### src/rtl/mult4bit_controller_if.sv
// Handshake and datapath-strobe bundle between the shift-add multiplier controller
// and its datapath/host side.
interface mult4bit_controller_if #(
    parameter int N = 4
);
    logic             start;
    logic [N-1:0]     B;
    logic [2*N-1:0]   S;
    logic             init;
    logic             plus;
    logic             shift;
    logic             finish;
    logic             ready;
    logic             done;
    logic [2*N-1:0]   product;

    modport master (
        input  start, B, S,
        output init, plus, shift, finish, ready, done, product
    );

    modport slave (
        output start, B, S,
        input  init, plus, shift, finish, ready, done, product
    );
endinterface

### src/rtl/mult4bit_controller.sv
// Sequencing FSM for the N-bit shift-add multiplier datapath; holds the final product.
// Optional MULT_EARLY_EXIT_EN: leave RUN as soon as the remaining multiplier bits are zero.
module mult4bit_controller #(
    parameter int N = 4
) (
    input  logic                      clk,
    input  logic                      reset_n,
    mult4bit_controller_if.master     bus
);
    // state | meaning
    // IDLE  | ready=1, waiting for start
    // INIT  | init strobe, iteration counter cleared
    // RUN   | one plus or shift per cycle, driven by B[0]
    // FIN   | finish strobe, S is final and captured into product
    // DONE  | done pulse, product valid
    typedef enum logic [2:0] {
        IDLE = 3'd0,
        INIT = 3'd1,
        RUN  = 3'd2,
        FIN  = 3'd3,
        DONE = 3'd4
    } state_t;

    localparam int CW = $clog2(N) + 1;
    localparam logic [CW-1:0] LAST_CNT = CW'(N - 1);

    state_t          state, state_nxt;
    logic [CW-1:0]   cnt;
    logic [2*N-1:0]  product_q;
    logic            last_op;

    always_ff @(posedge clk or negedge reset_n) begin
        if (!reset_n) begin
            state <= IDLE;
        end else begin
            state <= state_nxt;
        end
    end

    always_ff @(posedge clk or negedge reset_n) begin
        if (!reset_n) begin
            cnt <= '0;
        end else if (state == INIT) begin
            cnt <= '0;
        end else if (state == RUN) begin
            cnt <= cnt + 1'b1;
        end
    end

    always_ff @(posedge clk or negedge reset_n) begin
        if (!reset_n) begin
            product_q <= '0;
        end else if (state == FIN) begin
            product_q <= bus.S;
        end
    end

    always_comb begin
        state_nxt  = state;
        bus.init   = 1'b0;
        bus.plus   = 1'b0;
        bus.shift  = 1'b0;
        bus.finish = 1'b0;
        bus.ready  = 1'b0;
        bus.done   = 1'b0;
        last_op    = (cnt == LAST_CNT);
        case (state)
            IDLE: begin
                bus.ready = 1'b1;
                if (bus.start) state_nxt = INIT;
            end
            INIT: begin
                bus.init  = 1'b1;
                state_nxt = RUN;
            end
            RUN: begin
`ifdef MULT_EARLY_EXIT_EN
                // Once the upper multiplier bits are zero, this cycle's op is the last useful one.
                if (bus.B == '0) begin
                    last_op = 1'b1;
                end else begin
                    bus.plus  = bus.B[0];
                    bus.shift = ~bus.B[0];
                    if (bus.B[N-1:1] == '0) last_op = 1'b1;
                end
`else
                bus.plus  = bus.B[0];
                bus.shift = ~bus.B[0];
`endif
                if (last_op) state_nxt = FIN;
            end
            FIN: begin
                bus.finish = 1'b1;
                state_nxt  = DONE;
            end
            DONE: begin
                bus.done  = 1'b1;
                state_nxt = IDLE;
            end
            default: state_nxt = IDLE;
        endcase
    end

    assign bus.product = product_q;

`ifndef MULT_EARLY_EXIT_EN
    logic unused_b_upper;
    assign unused_b_upper = ^bus.B[N-1:1];
`endif
endmodule
### src/flat_wrapper.sv
// flat-port wrapper written by rule: the top's interface ports become plain ports
module mult4bit_controller_flat 
#(
    parameter int N = 4
)
  (clk, reset_n, bus_start, bus_B, bus_S, bus_init, bus_plus, bus_shift, bus_finish, bus_ready, bus_done, bus_product);
  mult4bit_controller_if #(.N(N)) bus_i ();
  input  logic clk;
  input  logic reset_n;
  input wire logic [$bits(bus_i.start)-1:0] bus_start;
  input wire logic [$bits(bus_i.B)-1:0] bus_B;
  input wire logic [$bits(bus_i.S)-1:0] bus_S;
  output wire logic [$bits(bus_i.init)-1:0] bus_init;
  output wire logic [$bits(bus_i.plus)-1:0] bus_plus;
  output wire logic [$bits(bus_i.shift)-1:0] bus_shift;
  output wire logic [$bits(bus_i.finish)-1:0] bus_finish;
  output wire logic [$bits(bus_i.ready)-1:0] bus_ready;
  output wire logic [$bits(bus_i.done)-1:0] bus_done;
  output wire logic [$bits(bus_i.product)-1:0] bus_product;
  assign bus_i.start = bus_start;
  assign bus_i.B = bus_B;
  assign bus_i.S = bus_S;
  assign bus_init = bus_i.init;
  assign bus_plus = bus_i.plus;
  assign bus_shift = bus_i.shift;
  assign bus_finish = bus_i.finish;
  assign bus_ready = bus_i.ready;
  assign bus_done = bus_i.done;
  assign bus_product = bus_i.product;
  mult4bit_controller #(.N(N)) u_core (.clk(clk), .reset_n(reset_n), .bus(bus_i));
endmodule
### config.mk
export PLATFORM = ihp-sg13g2
export DESIGN_NAME = mult4bit_controller_flat
export DESIGN_NICKNAME = d
export VERILOG_FILES = /design/src/rtl/mult4bit_controller_if.sv /design/src/rtl/mult4bit_controller.sv /design/src/flat_wrapper.sv
export SDC_FILE = /design/constraint.sdc
export NUM_CORES = 1
export LEC_CHECK = 0
export BUFFER_PORTS_ARGS = -buffer_cell sg13g2_buf_4
export CORE_AREA = 35 35 98 101
export DETAILED_ROUTE_END_ITERATION = 12
export DIE_AREA = 0 0 133 136
export HOLD_SLACK_MARGIN = 0.1
export PLACE_DENSITY = 0.64
export REMOVE_ABC_BUFFERS = 1
export SETUP_SLACK_MARGIN = 0.2
export SYNTH_ARGS = -nofsm -noshare
export SYNTH_HDL_FRONTEND = slang
export SYNTH_SLANG_ARGS = --single-unit
### constraint.sdc
create_clock -name clk -period 0.85 [get_ports clk]
set_input_delay 0.085 -clock clk [delete_from_list [all_inputs] [get_ports clk]]
set_output_delay 0.085 -clock clk [all_outputs]
set_load 0.01 [all_outputs]
==> run_results.csv, run 1 <==
group,metric,value,unit
worst_hold_path,hold_path_depth,2,
clocking,cts_tree,"done",
synth,ys_ff_latch,14,
grt,metal3_usage,4.573,%
timing,drv_slew,0,
final_layout,fillers,199,
grt,grt_pass1_wl,4.269,mm
synth,ys_seq_area_share,57.19,%
timing,min_period,0.8614,ns
synth,synth.avg_cell_area,20.68,sq um
timing,layout_setup_ws,-0.01140,ns
worst_setup_path,startpoint_type,"flop",
outcome,failed_checks,"setup timing",
floorplanning,coreArea,3803,sq um
final_layout,finish.utilization,54.48,%
grt,top_usage_layer,"Metal3",
final_layout,finalNetCount,131,
timing,fin_skew,0.002093,ns
power_and_ir_drop,p_leak,132.7,nW
worst_hold_path,hold_end,"u_core.bus.product[7]$_DFFE_PN0P_",
timing,timing.final.crit_share,101.3,%
clocking,cts_buffers,3,
worst_setup_path,arrival,0.92,ns
floorplanning,start_util,31.54,%
timing,hold_viol_final,0,
worst_setup_path,r2r_setup_slack,-0.01,ns
placement,dp_cells,93,
grt,grt_overflow,0,
floorplanning,die-area,18090,sq um
timing,tightest_slew,0.1356,ns
power_and_ir_drop,powerDensity,1714,nW/um^2
synth,yosys_warnings,1,
worst_hold_path,hold_start,"bus_S[7]",
timing,fanout_violations,0,
grt,grt_usage,2.203,%
detailed_routing,first_pass_iters,2,
timing,holdWs,0.1032,ns
floorplanning,die_w,133,um
grt,first_global_vias,605,
timing,grt_setup_unrepaired,"true",
worst_setup_path,critPathCaptureType,"flop",
timing,setup_viol,9,
grt,grt_max_degree,9,
detailed_routing,drtAntennaViolNets,0,
outcome,status,"complete, but fails checks",
final_layout,layout_commonest_cell,"buf_4",
final_layout,register_area,694.9,sq um
detailed_routing,avgViaCountPerCell,5.070,
clocking,path_clk_slew,0.07,ns
detailed_routing,post_drt_wl_per_cell,26.52,um
power_and_ir_drop,peakVddDrop,6.673,mV
final_layout,multi_input_area,488.1,sq um
worst_setup_path,timing_worst_setup_path_type,"reg2reg",
worst_setup_path,r2r-start,"u_core.state[0]$_DFFE_PN0P_",
worst_setup_path,cp_max_fo,4,
synth,syn-instance-count,58,
grt,antenna_found_initial,0,
worst_setup_path,r2r_cells,5,
detailed_routing,drc_errors,0,
placement,port_buffers,25,
clocking,htree_levels,1,
worst_hold_path,hold_path_class,"in2reg",
final_layout,antenna_cells,0,
synth,syn-cell-area,1199,sq um
synth,synth.distinct_cells,21,
grt,use_metal2,4.158,%
floorplanning,io_pins,29,
final_layout,drive_gt1_share,49.12,%
detailed_routing,dr.first_iter.drc_count,9,
job,cap_violations,0,
worst_setup_path,cp_data_required_time,0.91,ns
timing,fmax,1.161,GHz
power_and_ir_drop,power,3.552,mW
detailed_routing,wl,3.023,mm
grt,use_metal4,0,%
final_layout,final_cell_mix,"buf_4, buf_8, buf_1",
clocking,clockRootBuffer,"buf_2",
detailed_routing,via_count,578,
floorplanning,die_h,136,um
timing,finalSetupTns,-0.06961,ns
placement,place_hpwl,2.292,mm
placement,place_congestion,0.5118,
worst_setup_path,timing.rr.end,"u_core.bus.product[6]$_DFFE_PN0P_",
floorplanning,rows,16,
clocking,clkLatencyLatePin,0.17,ns
final_layout,stdcell_count,114,
floorplanning,n_tap_cell,0,
clocking,clock_path_buffers,2,
clocking,cts.sinks,14,
timing,maxSlewHeadroom,94.59,%
final_layout,syn_to_final_growth,72.77,%
worst max-delay path: stages, from the launching register on:
cell and delay, ns:
dfrbpq_2 0.21, nor2b_2 0.11, and2_2 0.13, buf_8 0.08
buf_16 0.06, mux2_1 0.15
registers in the layout (all words and copies together) (netlist names):
register,count
u_core.state,3
u_core.cnt,3
u_core.bus.product,8
cells in the mapped netlist, drive strengths merged:
cell,count,area share [%]
inv,2,0.91
a21oi,2,1.5
nor2,3,1.8
nand2b,3,2.3
o21ai,5,3.8
xnor2,1,1.2
and3,2,2.1
dfrbpq,14,57
and2,4,3.0
a22oi,1,0.90
nor2b,3,2.6
a221oi,1,1.2
nor3,2,1.5
buf,3,3.9
nand2,1,0.61
mux2,9,14
nand3,1,0.76
nand3b,1,1.1
worst max-delay path by stage:
stage / endpoint / start / cells after the start
5_1_grt: u_core.bus.product[7]$_DFFE_PN0P_ / u_core.state[0]$_DFFE_PN0P_ / 5
4_1_cts: u_core.bus.product[7]$_DFFE_PN0P_ / u_core.state[0]$_DFFE_PN0P_ / 5
3_5_place_dp: u_core.cnt[1]$_DFFE_PN0P_ / u_core.state[0]$_DFFE_PN0P_ / 5
6_report: u_core.bus.product[6]$_DFFE_PN0P_ / u_core.state[0]$_DFFE_PN0P_ / 5
2_1_floorplan: u_core.bus.product[0]$_DFFE_PN0P_ / u_core.state[0]$_DFFE_PN0P_ / 3
3_3_place_gp: u_core.bus.product[6]$_DFFE_PN0P_ / u_core.state[0]$_DFFE_PN0P_ / 4
what timing repair did:
action | 4_1_cts | 5_1_grt
hold endpoints to repair | 0 | 3
hold buffers | 0 | 3
pin swaps | 8 | 6
gates resized for setup | 32 | 6
setup buffers | 10 | 5
endpoints found under the setup margin | 19 | 19
routing by layer:
| metal | share of wire, % | wire length [um] |
|---|---|---|
| Metal3 | 57 | 1730 |
| Metal2 | 43 | 1292 |
| Metal5 | 0 | 0 |
| Metal4 | 0 | 0 |
cell families (layout without fill, tap and decap cells):
family / Yosys count / count (layout) / share of synthesized area [%]
and+or+nand+nor: 20 / 20 / 15.73
muxes: 9 / 9 / 13.62
DFF: 14 / 14 / 57.19
xor gates and xnor gates: 1 / 1 / 1.210
buffers and inverters: 5 / 61 / 4.841
AOI/OAI and AO/OA: 9 / 9 / 7.410
through the flow:
step	instance area (sq um)	worst slack, ns
3_3_place_gp	1617	0.04659
6_report	2072	-0.01140
5_1_grt	2072	-0.04819
4_1_cts	1911	-0.007910
2_1_floorplan	1152	-0.1087
3_5_place_dp	1617	0.006473
power breakdown:
part	total (mW)	internal [mW]	switching [mW]
Sequential	1.49	1.34	0.146
Combinational	1.87	1.24	0.633
Clock	0.191	0.0710	0.119
cell type report:
type	instances	area share [%]
clock buffers	3	1.313
inverters	2	0.5254
multi-input cells	39	23.56
flip-flops and latches	14	33.54
repair buffers	56	41.07
No activity file was read; power rests on OpenSTA's default activity.
==> run 2, diff against run 1 <==
==> constraint.sdc (replaced) <==
create_clock -name clk -period 0.85 [get_ports clk]
set_input_delay 0.17 -clock clk [delete_from_list [all_inputs] [get_ports clk]]
set_output_delay 0.17 -clock clk [all_outputs]
set_load 0.01 [all_outputs]
==> run 2 against run 1 <==
- the run still ends with setup timing unresolved
- maximum frequency shrank 8.1%
- largest cell class unchanged
- critical path type is now reg2out
- non-clock buffer count is the same
- sequential power grew 3%
- highest routed layer is now Metal4
- routed wire length grew 2.1%
==> run_results.csv, run 2 (synthesized netlist as in run 1, its figures left out) <==
group,metric,value,unit
placement,place_congestion,0.5115,
clocking,cts_hold_buf,0,
clocking,clock_path_buffers,2,
timing,hold_viol_final,0,
worst_hold_path,hold_path_class,"in2reg",
final_layout,finalNetCount,131,
grt,grt_overflow,0,
worst_setup_path,timing_worst_setup_path_type,"reg2out",
worst_setup_path,path_cells,"buf_2, nor2_2, and3_1, buf_4",
job,cap_violations,0,
outcome,status,"complete, but fails checks",
power_and_ir_drop,peakVddDrop,21.10,mV
worst_setup_path,critPathCaptureType,"output pin",
clocking,clkLatencyLatePin,0.18,ns
clocking,path_clk_slew,0.08,ns
worst_setup_path,crit_family,"simple AND/OR/NAND/NOR gates",
power_and_ir_drop,p_leak,133.5,nW
final_layout,drive_gt1_share,52.63,%
worst_setup_path,critPathBufInv,2,
detailed_routing,via_count,581,
floorplanning,io_pins,29,
worst_setup_path,cp_max_fo,3,
placement,place_hpwl,2.273,mm
floorplanning,die_h,136,um
final_layout,largest_register_ffs,8,
timing,holdWs,0.1797,ns
timing,fanout_violations,0,
floorplanning,die_w,133,um
worst_setup_path,cp_data_required_time,0.68,ns
final_layout,stdcell_count,114,
detailed_routing,avgViaCountPerCell,5.096,
final_layout,fillers,201,
floorplanning,start_util,31.54,%
worst_setup_path,r2r_setup_slack,-0.08,ns
detailed_routing,post_drt_wl_per_cell,27.08,um
power_and_ir_drop,power,3.560,mW
clocking,cts.sinks,14,
grt,grt_pass1_wl,4.226,mm
timing,fmax,1.067,GHz
grt,antenna_found_initial,0,
worst_setup_path,max_stage_delay,0.21,ns
floorplanning,rows,16,
final_layout,syn_to_final_growth,69.29,%
detailed_routing,drc_errors,0,
final_layout,final_cell_mix,"buf_1, buf_4, buf_8",
detailed_routing,wl,3.087,mm
floorplanning,die-area,18090,sq um
worst_setup_path,arrival,0.77,ns
clocking,clockRootBuffer,"buf_2",
final_layout,layout_commonest_cell,"buf_1",
timing,timing.final.crit_share,110.3,%
floorplanning,n_tap_cell,0,
placement,port_buffers,25,
clocking,htree_levels,1,
detailed_routing,first_pass_iters,3,
detailed_routing,dr.first_iter.drc_count,8,
outcome,failed_checks,"setup timing",
detailed_routing,drtAntennaViolNets,0,
timing,drv_slew,0,
power_and_ir_drop,powerDensity,1753,nW/um^2
final_layout,antenna_cells,0,
timing,maxSlewHeadroom,94.99,%
timing,tightest_slew,0.1257,ns
placement,dp_cells,93,
floorplanning,coreArea,3803,sq um
grt,first_global_vias,609,
grt,grt_max_degree,9,
final_layout,finish.utilization,53.39,%
timing,layout_setup_ws,-0.08725,ns
worst_setup_path,cp_slowest_cell,"dfrbpq_2",
timing,grt_setup_unrepaired,"true",
timing,finalSetupTns,-0.8368,ns
clocking,cts_tree,"done",
timing,setup_viol,12,
clocking,cts_buffers,3,
timing,fin_skew,0.002443,ns
timing,min_period,0.9373,ns
grt,grt_usage,2.219,%
worst_setup_path,startpoint_type,"flop",
-- run 2: cell types whose count changed in the layout (fill, tap and decap cells not counted), moves of 3 or more --
cell	previous run	this run
dlygate4sd3_1	3	0
buf_4	22	16
buf_2	7	11
dfrbpq_1	9	3
dfrbpq_2	5	11
buf_1	13	17
-- run 2: layout make-up --
cell class              count  area [sq um]  area share, %
repair buffers             56         803.8          39.59
clock buffers               3         27.22          1.340
inverters                   2         10.89         0.5362
flip-flops and latches     14         705.8          34.76
multi-input cells          39         482.6          23.77
-- run 2: power by group --
part / internal (mW) / switching [mW]
Sequential: 1.37 / 0.167
Combinational: 1.21 / 0.614
Clock: 0.0713 / 0.131
Total: 2.65 / 0.911
-- run 2: what timing repair did --
item,CTS,global route
setup buffers,12,6
endpoints found under the setup margin,25,28
cloned,0,0
resized for setup,26,18
pin swaps,5,4
-- run 2: metrics by stage --
stage | instance area [sq um] | worst slack, ns
6_report | 2030 | -0.08725
5_1_grt | 2030 | -0.1479
4_1_cts | 1876 | -0.1073
3_5_place_dp | 1615 | 0.03704
3_3_place_gp | 1615 | 0.03829
2_1_floorplan | 1152 | -0.1087
-- run 2: final timing paths --
check                                            start                                 to  depth (start not counted)
min                                           bus_S[7]  u_core.bus.product[7]$_DFFE_PN0P_                          2
max                        u_core.state[0]$_DFFE_PN0P_                           bus_plus                          4
min in group asynchronous                      reset_n  u_core.bus.product[1]$_DFFE_PN0P_                          1
max in group asynchronous                      reset_n  u_core.bus.product[0]$_DFFE_PN0P_                          2
max reg2reg                u_core.state[0]$_DFFE_PN0P_  u_core.bus.product[3]$_DFFE_PN0P_                          6
min reg2reg                  u_core.cnt[0]$_DFFE_PN0P_          u_core.cnt[0]$_DFFE_PN0P_                          2
-- run 2: metal layers --
layer   global-route usage (%)  vias to the layer above  routed length (um)
Metal2                   4.260                      257                1410
Metal1                       -                      322                   -
Metal5                       0                        -                   0
Metal3                   4.553                        2                1671
Metal4                       0                        0                   5
==> run 3, diff against run 2 <==
--- a/config.mk
+++ b/config.mk
@@ -13,6 +13,7 @@
 export PLACE_DENSITY = 0.64
 export REMOVE_ABC_BUFFERS = 1
 export SETUP_SLACK_MARGIN = 0.2
+export SKIP_LAST_GASP = 1
 export SYNTH_ARGS = -nofsm -noshare
 export SYNTH_HDL_FRONTEND = slang
 export SYNTH_SLANG_ARGS = --single-unit
==> run 3 against run 2 <==
- the flow still finishes with violations (setup timing)
- register-to-register slack about the same
- setup slack improved by 0.0030 ns
- core utilization decreased by 0.67 points
- first-iteration DRC count unchanged
- worst hold slack got worse by 0.0014 ns
- combinational power decreased by 3%
- power decreased by 1.5%
- critical path depth unchanged
- maximum frequency increased by 0.33%
==> run_results.csv, run 3 (synthesized netlist as in run 1, its figures left out) <==
group,metric,value,unit
grt,antenna_found_initial,0,
power_and_ir_drop,p_comb_share,50.4,%
final_layout,largest_register_ffs,8,
power_and_ir_drop,p_leak,134.3,nW
detailed_routing,drc_errors,0,
clocking,cts_tree,"done",
detailed_routing,wl,3.039,mm
final_layout,antenna_cells,0,
job,cap_violations,0,
detailed_routing,via_count,570,
floorplanning,rows,16,
power_and_ir_drop,p_int,2.609,mW
power_and_ir_drop,pwr-share-clk,5.8,%
worst_setup_path,timing_worst_setup_path_type,"reg2out",
grt,grt_max_degree,9,
worst_setup_path,arrival,0.76,ns
detailed_routing,drtAntennaViolNets,0,
clocking,cts_buffers,3,
clocking,clkLatencyLatePin,0.18,ns
power_and_ir_drop,power_frac_seq,43.8,%
detailed_routing,wl_metal4,2,um
timing,layout_setup_ws,-0.08421,ns
worst_setup_path,cp_data_required_time,0.68,ns
detailed_routing,first_pass_iters,4,
timing,hold_viol_final,0,
detailed_routing,avgViaCountPerCell,4.957,
worst_setup_path,startpoint_type,"flop",
detailed_routing,post_drt_wl_per_cell,26.43,um
power_and_ir_drop,peakVddDrop,19.82,mV
detailed_routing,dr.first_iter.drc_count,8,
clocking,clock_path_buffers,2,
final_layout,multi_input_area,482.6,sq um
grt,grt_usage,2.214,%
clocking,path_clk_slew,0.08,ns
detailed_routing,wirelength_metal2,1.351,mm
final_layout,fillers,201,
final_layout,drive_gt1_share,51.30,%
grt,grt_overflow,0,
worst_setup_path,max_stage_delay,0.21,ns
grt,first_global_vias,604,
detailed_routing,wl_metal3,1.686,mm
worst_setup_path,crit_family,"simple AND/OR/NAND/NOR gates",
floorplanning,die_h,136,um
timing,fanout_violations,0,
final_layout,layout_commonest_cell,"buf_1",
placement,place_congestion,0.5115,
worst_setup_path,cp_slowest_cell,"dfrbpq_2",
timing,maxSlewHeadroom,94.99,%
floorplanning,start_util,31.54,%
placement,port_buffers,25,
final_layout,stdcell_count,115,
floorplanning,coreArea,3803,sq um
final_layout,syn_to_final_growth,67.17,%
worst_setup_path,path_cells,"buf_2, nor2_2, and3_1, buf_4",
outcome,failed_checks,"setup timing",
clocking,cts_hold_buf,0,
placement,dp_cells,93,
timing,grt_setup_unrepaired,"true",
final_layout,register_area,705.8,sq um
worst_setup_path,cp_max_fo,3,
floorplanning,io_pins,29,
final_layout,final_cell_mix,"buf_1, buf_4, buf_8",
timing,setup_viol,11,
worst_setup_path,critPathCaptureType,"output pin",
floorplanning,die_w,133,um
floorplanning,die-area,18090,sq um
power_and_ir_drop,swShare,25.57,%
placement,place_hpwl,2.273,mm
grt,grt_pass1_wl,4.219,mm
outcome,status,"complete, but fails checks",
clocking,cts.sinks,14,
timing,drv_slew,0,
placement,place_area,1615,sq um
floorplanning,n_tap_cell,0,
worst_setup_path,critPathBufInv,2,
final_layout,final_area,2005,sq um
timing,fmax,1.070,GHz
final_layout,finalNetCount,132,
timing,fin_skew,0.0006991,ns
final_layout,finish.utilization,52.72,%
timing,tightest_slew,0.1257,ns
clocking,htree_levels,1,
timing,min_period,0.9342,ns
power_and_ir_drop,power,3.505,mW
timing,timing.final.crit_share,109.9,%
clocking,clockRootBuffer,"buf_2",
worst_hold_path,hold_path_class,"in2reg",
power_and_ir_drop,powerDensity,1748,nW/um^2
power_and_ir_drop,p_switching,0.8962,mW
[run 3: cell count changes in the layout (fill, tap and decap cells not counted), sizes merged]
cell | before | now
buf | 59 | 60
[run 3: metal layers]
metal | track usage [%] | vias to the layer above | share of wire (%)
Metal3 | 4.553 | 2 | 55
Metal5 | 0 | - | 0
Metal2 | 4.234 | 244 | 44
Metal1 | - | 324 | -
Metal4 | 0 | 0 | 0.066
[run 3: area by class of cell]
cell class	count	area share (%)
inverter	2	0.5430
sequential	14	35.20
timing repair buffer	57	38.82
multi-input combinational	39	24.07
clock buffer	3	1.357
[run 3: power by group through the flow]
stage	clock, mW	sequential (mW)	combinational [mW]
2_1_floorplan	0	1.54	0.488
3_3_place_gp	0	1.47	1.18
3_5_place_dp	0	1.47	1.21
4_1_cts	0.206	1.47	1.55
5_1_grt	0.227	1.56	1.92
6_report	0.204	1.53	1.77
[run 3: final timing paths]
path / start / end / slack (ns) / cells past startpoint
setup / recovery: u_core.state[0]$_DFFE_PN0P_ / bus_plus / -0.08 / 4
hold / removal: bus_S[0] / u_core.bus.product[0]$_DFFE_PN0P_ / 0.18 / 2
setup reg to reg: u_core.state[0]$_DFFE_PN0P_ / u_core.bus.product[3]$_DFFE_PN0P_ / -0.08 / 6
hold reg to reg: u_core.cnt[1]$_DFFE_PN0P_ / u_core.cnt[1]$_DFFE_PN0P_ / 0.34 / 2
max in group asynchronous: reset_n / u_core.cnt[1]$_DFFE_PN0P_ / 0.45 / 2
min in group asynchronous: reset_n / u_core.bus.product[1]$_DFFE_PN0P_ / 0.20 / 1
[run 3: timing repair]
action / in CTS / in global routing
pin swaps: 4 / 3
gates cloned: 0 / 0
setup buffers: 12 / 7
endpoints found under the setup margin: 25 / 28
gates resized for setup: 24 / 17
[run 3: through the flow]
step	setup slack, ns	TNS [ns]	hold WS (ns)
2_1_floorplan	-0.1087	-0.8694	0.2670
3_3_place_gp	0.03829	0	0.2854
3_5_place_dp	0.03704	0	0.2981
4_1_cts	-0.1073	-0.7386	0.1772
5_1_grt	-0.1483	-1.330	0.1647
6_report	-0.08421	-0.7833	0.1783
